## src/rtl/multicycle_control_fsm.sv

```systemverilog
// Main control FSM of the multicycle RV32I-subset datapath (R/I-type ALU, LUI, LW, SW).
// Optional retired-instruction counter enabled by defining PERF_COUNT_EN.
module multicycle_control_fsm #(
    parameter int unsigned MEM_TIMEOUT = 255
) (
    input  logic        clk,
    input  logic        reset,
    input  logic [6:0]  opcode_i,
    input  logic        mem_ready_i,
    output logic        mem_req_o,
    output logic        mem_write_o,
    output logic        i_or_d_o,
    output logic        ir_write_o,
    output logic        pc_write_o,
    output logic        reg_write_o,
    output logic        mem_to_reg_o,
    output logic [1:0]  alu_src_a_o,
    output logic [1:0]  alu_src_b_o,
    output logic [2:0]  alu_op_o,
    output logic        illegal_o,
`ifdef PERF_COUNT_EN
    output logic [31:0] instr_count_o,
`endif
    output logic [3:0]  state_o
);

    typedef enum logic [3:0] {
        S_FETCH    = 4'd0,
        S_DECODE   = 4'd1,
        S_EXEC_R   = 4'd2,
        S_EXEC_I   = 4'd3,
        S_EXEC_LUI = 4'd4,
        S_MEM_ADDR = 4'd5,
        S_MEM_RD   = 4'd6,
        S_MEM_WR   = 4'd7,
        S_WB_ALU   = 4'd8,
        S_WB_MEM   = 4'd9,
        S_TRAP     = 4'd15
    } state_t;

    localparam logic [6:0] OP_R    = 7'b0110011;
    localparam logic [6:0] OP_I    = 7'b0010011;
    localparam logic [6:0] OP_LUI  = 7'b0110111;
    localparam logic [6:0] OP_LOAD = 7'b0000011;
    localparam logic [6:0] OP_STORE = 7'b0100011;
    localparam logic [7:0] TIMEOUT_C = MEM_TIMEOUT[7:0];

    state_t      state_r;
    state_t      state_next_s;
    logic [7:0]  wait_r;
    logic        illegal_r;
    logic        mem_state_s;
    logic        timeout_s;

    assign mem_state_s = (state_r == S_FETCH) || (state_r == S_MEM_RD) || (state_r == S_MEM_WR);
    assign timeout_s   = (wait_r == TIMEOUT_C) && !mem_ready_i;

    // State register
    always_ff @(posedge clk) begin
        if (reset) begin
            state_r <= S_FETCH;
        end else begin
            state_r <= state_next_s;
        end
    end

    // Memory wait counter: runs while a memory state is stalled, zero otherwise
    always_ff @(posedge clk) begin
        if (reset) begin
            wait_r <= 8'd0;
        end else if (mem_state_s && !mem_ready_i) begin
            wait_r <= wait_r + 8'd1;
        end else begin
            wait_r <= 8'd0;
        end
    end

    // Sticky trap flag
    always_ff @(posedge clk) begin
        if (reset) begin
            illegal_r <= 1'b0;
        end else if (state_next_s == S_TRAP) begin
            illegal_r <= 1'b1;
        end else begin
            illegal_r <= illegal_r;
        end
    end

    // Next-state logic; ready in the timeout cycle still completes normally
    always_comb begin
        state_next_s = state_r;
        case (state_r)
            S_FETCH: begin
                if (mem_ready_i)    state_next_s = S_DECODE;
                else if (timeout_s) state_next_s = S_TRAP;
                else                state_next_s = S_FETCH;
            end
            S_DECODE: begin
                case (opcode_i)
                    OP_R:              state_next_s = S_EXEC_R;
                    OP_I:              state_next_s = S_EXEC_I;
                    OP_LUI:            state_next_s = S_EXEC_LUI;
                    OP_LOAD, OP_STORE: state_next_s = S_MEM_ADDR;
                    default:           state_next_s = S_TRAP;
                endcase
            end
            S_EXEC_R, S_EXEC_I, S_EXEC_LUI: state_next_s = S_WB_ALU;
            S_MEM_ADDR: begin
                if (opcode_i == OP_LOAD) state_next_s = S_MEM_RD;
                else                     state_next_s = S_MEM_WR;
            end
            S_MEM_RD: begin
                if (mem_ready_i)    state_next_s = S_WB_MEM;
                else if (timeout_s) state_next_s = S_TRAP;
                else                state_next_s = S_MEM_RD;
            end
            S_MEM_WR: begin
                if (mem_ready_i)    state_next_s = S_FETCH;
                else if (timeout_s) state_next_s = S_TRAP;
                else                state_next_s = S_MEM_WR;
            end
            S_WB_ALU, S_WB_MEM: state_next_s = S_FETCH;
            default:            state_next_s = S_TRAP;
        endcase
    end

    // Output decode from state; everything held low while reset is asserted
    always_comb begin
        mem_req_o    = 1'b0;
        mem_write_o  = 1'b0;
        i_or_d_o     = 1'b0;
        ir_write_o   = 1'b0;
        pc_write_o   = 1'b0;
        reg_write_o  = 1'b0;
        mem_to_reg_o = 1'b0;
        alu_src_a_o  = 2'b00;
        alu_src_b_o  = 2'b00;
        alu_op_o     = 3'b000;
        illegal_o    = 1'b0;
        state_o      = 4'd0;
        if (reset) begin
            state_o = 4'd0;
        end else begin
            state_o   = state_r;
            illegal_o = illegal_r;
            case (state_r)
                S_FETCH: begin
                    mem_req_o   = 1'b1;
                    alu_src_b_o = 2'b01;
                    alu_op_o    = 3'b011;
                    ir_write_o  = mem_ready_i;
                    pc_write_o  = mem_ready_i;
                end
                S_EXEC_R: begin
                    alu_src_a_o = 2'b01;
                    alu_src_b_o = 2'b00;
                    alu_op_o    = 3'b000;
                end
                S_EXEC_I: begin
                    alu_src_a_o = 2'b01;
                    alu_src_b_o = 2'b10;
                    alu_op_o    = 3'b001;
                end
                S_EXEC_LUI: begin
                    alu_src_b_o = 2'b10;
                    alu_op_o    = 3'b010;
                end
                S_MEM_ADDR: begin
                    alu_src_a_o = 2'b01;
                    alu_src_b_o = 2'b10;
                    alu_op_o    = 3'b011;
                end
                S_MEM_RD: begin
                    mem_req_o = 1'b1;
                    i_or_d_o  = 1'b1;
                end
                S_MEM_WR: begin
                    mem_req_o   = 1'b1;
                    mem_write_o = 1'b1;
                    i_or_d_o    = 1'b1;
                end
                S_WB_ALU: reg_write_o = 1'b1;
                S_WB_MEM: begin
                    reg_write_o  = 1'b1;
                    mem_to_reg_o = 1'b1;
                end
                default: alu_op_o = 3'b000;
            endcase
        end
    end

`ifdef PERF_COUNT_EN
    logic [31:0] count_r;
    logic        retire_s;

    assign retire_s = (state_r == S_WB_ALU) || (state_r == S_WB_MEM) ||
                      ((state_r == S_MEM_WR) && mem_ready_i);

    // Retired-instruction counter, wraps naturally
    always_ff @(posedge clk) begin
        if (reset) begin
            count_r <= 32'd0;
        end else if (retire_s) begin
            count_r <= count_r + 32'd1;
        end else begin
            count_r <= count_r;
        end
    end

    assign instr_count_o = reset ? 32'd0 : count_r;
`endif

endmodule

```

## config.mk

```make
export PLATFORM = ihp-sg13g2
export DESIGN_NAME = multicycle_control_fsm
export DESIGN_NICKNAME = d
export VERILOG_FILES = /design/src/rtl/multicycle_control_fsm.sv
export SDC_FILE = /design/constraint.sdc
export NUM_CORES = 1
export LEC_CHECK = 0
export BUFFER_PORTS_ARGS = -buffer_cell sg13g2_buf_2
export CAP_MARGIN = 10
export CORE_UTILIZATION = 40
export DETAILED_ROUTE_END_ITERATION = 6
export PLACE_DENSITY = 0.63
export SLEW_MARGIN = 20
export SYNTH_ARGS = -nofsm -noshare
export SYNTH_HDL_FRONTEND = slang
export SYNTH_SLANG_ARGS = --single-unit
export TNS_END_PERCENT = 5
```

## constraint.sdc

```tcl
create_clock -name clk -period 1 [get_ports clk]
set_input_delay 0.2 -clock clk [delete_from_list [all_inputs] [get_ports clk]]
set_output_delay 0.2 -clock clk [all_outputs]
set_load 0.01 [all_outputs]
```

# Word level (Yosys, flattened, before mapping)
# Cells that the tools add are included.
[classes]
n_mux = 29
reduce_logical = 15
n_addsub = 1
bitwise_logic = 1
eq_ne = 16
[ops]
columns = ["cell", "count"]
rows = [
  ["two-way mux 4 bit", 7],
  ["case mux 4 bit (7 select lines)", 1],
  ["equality test 7 x 6 -> 1 bit, second input constant", 3],
  ["equality test 4 x 3 -> 1 bit, second input constant", 4],
  ["two-way mux 1 bit", 16],
  ["case mux 4 bit (4 select lines)", 1],
  ["equality test 4 bit, second input constant", 3],
  ["OR reduction 3 bit", 4],
  ["OR reduction 2 bit", 5],
  ["adder 8 x 1 -> 8 bit, second input constant", 1],
  ["equality test 4 x 2 -> 1 bit, second input constant", 2],
  ["equality test 8 bit, second input constant", 1],
  ["equality test 7 x 2 -> 1 bit, second input constant", 1],
  ["equality test 7 x 5 -> 1 bit, second input constant", 1],
  ["case mux 2 bit (3 select lines)", 1],
  ["equality test 4 x 1 -> 1 bit, second input constant", 1],
  ["zero test 4 bit", 1],
  ["two-way mux 2 bit", 2],
  ["case mux 2 bit (2 select lines)", 1],
  ["logical AND 1 bit", 2],
  ["logical OR 1 bit", 2],
  ["zero test 1 bit", 1],
  ["NOT 1 bit", 1],
]
[totals]
reg_bits = 13
word_cells = 65
output_inout_bits = 19
inputBits = 10

# Logic depth before layout (Yosys ltp)
[logic_depth]
ltp_word = 6
depth_mapped = 6
mapped_depth_nobuf = 5

# Least setup slack after synthesis
# No wires, ideal clock.
[synth_timing]
path_kind = "reg-to-reg"
from = "reg wait_r[1]"
to = "reg illegal_r"
path_slack_ns = -0.102
n_path_buf = 0
path_stages_with_launch = 6
required_time_ns = 0.862
t_arrival_ns = 0.964
synth_period_minus_slack_ns = 1.102
cell_sequence = "dfrbpq_1 > and4_2 > and4_2 > and4_1 > a221oi_1 > a221oi_1"
[synth_via]
elab_chain_len = 6
elab_cells_between_ends = 10
[synth_lines]
columns = ["element", "line_no", "text"]
rows = [
  ["from (decl)", "50", "logic [7:0] wait_r;"],
  ["from (signal assigned)", "72", "wait_r <= wait_r + 8'd1;"],
  ["equality test 8 bit *", "56", "assign timeout_s = (wait_r == TIMEOUT_C) && !mem_ready_i;"],
  ["logical AND 1 bit *", "56", ""],
  ["two-way mux 4 bit, on equally long branches", "114, 119, 95", ""],
  ["two-way mux 4 bit, on equally long branches", "113, 118, 94", ""],
  ["case mux 4 bit (7 select lines) *", "92", "case (state_r)"],
  ["equality test 4 bit *", "82", "end else if (state_next_s == S_TRAP) begin"],
  ["to (signal assigned)", "85", "illegal_r <= illegal_r;"],
  ["to (decl)", "51", "logic illegal_r;"],
]
# Every way passes the cells marked *; elsewhere a longest branch is shown, timed or not.
# A chain may end at the register's enable or synchronous reset.

# Worst setup path in the final report
[layout_timing]
from = "reg state_r[1]"
to = "out alu_src_b_o[0]"
[layout_via]
elab_chain_len = 4
elab_cells_between_ends = 7
[layout_lines]
columns = ["element", "line_no", "text"]
rows = [
  ["from (decl)", "48", "state_t state_r;"],
  ["from (signal assigned)", "63", "state_r <= state_next_s;"],
  ["equality test 4 x 3 -> 1 bit / equality test 4 x 2 -> 1 bit (equally long branches)", "146", "case (state_r)"],
  ["OR reduction 3 bit (no source line)", "--", ""],
  ["case mux 2 bit (2 select lines) *", "146", ""],
  ["two-way mux 2 bit *", "141", "if (reset) begin"],
  ["to (decl)", "18", "output logic [1:0] alu_src_b_o,"],
]
# Marks and branches as above.

==> results by group <==
Placement
  – IO buf count: 26
  – Placement Setup Slack: -0.02875 ns
  – Routability cong.: 0.4579
  – Final HPWL DP: 2973 um
  – Placed cell areas: 2154 um^2

Layout
  – Post-route cell area: 2333 um^2
  – Final cell utilization of the core: 60.89%
  – Antenna cell count: 0
  – Area of the multi-input gates: 941.7 um^2
  – Share of cells above drive strength 1: 32.99%
  – Filler Cells Inserted: 239
  – Sequential Area: 645.9 um^2
  – Nets@finish: 205
  – Synth-to-layout area growth: 42.57%

Clocking
  – CTS tree: done
  – Clk root buf: buf_2
  – Total CTS buffers: 3
  – Reg clk slew, reported paths: 0.08 ns
  – CTS Hold Bufs: 0
  – Deepest level of the CTS H-tree: 1
  – Clk buf depth: 2
  – Worst-Skew Late Latency: 0.17 ns
  – Sinks on Clock Net: 13

Worst hold path
  – Hold path depth: 4
  – Kind of path behind the tightest hold check: in2reg

Setup path
  – CP Launch Type: flip-flop
  – Crit-path max cell delay: 0.21 ns
  – Worst endpoint data arrival time: 0.97 ns
  – R2R cell count: 8
  – Worst setup path category: reg2out
  – Critical path's slowest cell: dfrbpq_2
  – CP endpoint kind: output pin
  – Cells along the critical path: or2_1 -> or3_1 -> buf_2 -> buf_1 -> nor2_2 -> buf_2
  – Critical path's most frequent cell: buf_2
  – Worst Path Required: 0.80 ns
  – Crit Path Max Fanout: 3

Floorplan
  – Die W: 98.97 um
  – Count of boundary I/O pins: 29
  – Starting Density: 42.71%
  – Die area: 9794 um^2
  – Chip height: 98.97 um
  – Tapcells: 0
  – # rows: 16
  – Core ar.: 3832 um^2

Routing
  – Antenna-violating nets left: 0
  – Initial DRC count: 34
  – Wirelength per Cell: 19.01 um
  – Via count: 959
  – DRT Pass-1 Iters: 4
  – DRC Markers: 0
  – Routed wire length: 3688 um
  – Via density: 4.943

GRT
  – Antenna violations before repair: 0
  – Vias in the first global route: 1003
  – Largest net degree at the start of global routing: 9
  – Global-route usage over all layers: 5.326%
  – GR Overflow Total: 0
  – First-pass GRT wire length: 5752 um

Logic synthesis
  – Synth Flop Type: dfrbpq_1
  – Synth area leaders: dfrbpq_1, nor2_1, nand2_1
  – Synthesized area per cell: 13.75 um^2
  – Post-synth top area share: 38.91%
  – Gate count of the mapped netlist: 119
  – Top post-synthesis cells by count: nor2_1, dfrbpq_1, nand2_1, a21oi_1
  – Yosys warnings: 1
  – Yosys top cell by area: dfrbpq_1
  – Synth Register Bits: 13
  – Synth Cell Area: 1637 um^2
  – Sequential fraction of the synthesis area: 38.91%
  – Distinct cells, synth: 28
  – Most common cell in the netlist: nor2_1

Timing
  – Final Setup Violations: 17
  – Slew Limit Fails: 0
  – Final number of hold-violating endpoints: 0
  – Clock Skew: 0.007986 ns
  – Setup TNS: -1.731 ns
  – Max-fanout violation count: 0
  – Crit path time final: 1.167 ns
  – Fin worst setup slack: -0.1665 ns
  – Final worst path period share: 116.7%
  – RSZ-0062 raised after global routing: yes
  – Slew at the pin with the worst max-slew slack: 0.1769 ns
  – Slew HR: 92.95%
  – Max Fclk: 857.3 MHz

Run
  – Maximum Capacitance Violations: 0

Power and ir drop
  – Pwr Density: 932.2 nW/um^2
  – Leakage power: 100.2 nW
  – Peak supply drop: 9.233 mV
  – PnR Total Power: 2.175 mW

Status
  – Failing checks: setup timing
  – Status: finished, violations left
==> flip-flops by register name, summed over array words and instances (netlist names) <==
signal / flops
illegal_r: 1
state_r: 4
wait_r: 8
==> worst max-delay path, delay by kind of cell, from the launching register on <==
kind | cells | cell delay (ns)
buffers and inverters | 3 | 0.24
DFF | 1 | 0.21
and+or+nand+nor | 3 | 0.34
==> power breakdown <==
part | total (mW) | switching [mW] | internal (mW)
Combinational | 1.14 | 0.547 | 0.590
Sequential | 0.869 | 0.0436 | 0.825
Clock | 0.169 | 0.106 | 0.0634
==> through the flow <==
| step | hold slack (ns) | cells |
|---|---|---|
| 3_5_place_dp | 0.3205 | 184 |
| 4_1_cts | 0.3197 | 189 |
| 2_1_floorplan | 0.2594 | 132 |
| 6_report | 0.3330 | 194 |
| 5_1_grt | 0.3312 | 194 |
| 3_3_place_gp | 0.3185 | 184 |
==> repair_timing <==
item                                    4_1_cts  5_1_grt
endpoints found under the hold margin         0        0
endpoints found under the setup margin       26       27
resized for setup                            15       13
setup buffers                                 1        5
pin swaps                                     2        5
==> path summary, 6_finish.rpt <==
path | startpoint | endpoint | slack (ns)
setup / recovery | state_r[1] | alu_src_b_o[0] | -0.17
hold / removal | opcode_i[5] | state_r[0] | 0.33
setup reg to reg | state_r[1] | state_r[1] | -0.14
hold reg to reg | wait_r[7] | wait_r[7] | 0.33
==> kinds of logic (layout without fill, tap and decap cells) <==
logic type,Yosys count,in the layout,share of synthesized area (%)
AO/OA/AOI/OAI,15,15,9.534
XOR/XNOR,8,8,7.095
flip-flops,13,13,38.91
AND/OR/NAND/NOR,69,69,37.36
other,2,15,0.8869
buffers and inverters,12,74,6.208
==> area by class of cell <==
| type | instances | share of cell area, % |
|---|---|---|
| Multi-Input combinational cell | 92 | 40.36 |
| Clock inverter | 1 | 0.2333 |
| Clock buffer | 3 | 1.166 |
| Timing Repair Buffer | 65 | 24.65 |
| Inverter | 5 | 1.244 |
| Sequential cell | 13 | 27.68 |
| Tie cell | 15 | 4.666 |
==> routing by layer <==
layer   vias up  GRT usage [%]  wire [um]
Metal3        2          7.972       1488
Metal4        0              0          0
Metal5        -              0          0
Metal2      417          14.12       2199
Metal1      540              -          -
==> cell usage in the layout (no fill, tap or decap), types with 3 or more instances in the layout <==
cell type	count
nand2_1	11
buf_4	3
nand3_1	3
a21oi_1	7
dfrbpq_2	5
nand2b_1	3
or2_1	3
tiehi	13
o21ai_1	3
xor2_1	4
nor2_1	18
dfrbpq_1	8
inv_1	5
nor2b_1	5
buf_2	39
buf_1	25
nor2_2	3
xnor2_1	4
nor3_1	5
a221oi_1	3
Note: power is estimated with default switching activity, not from simulation.
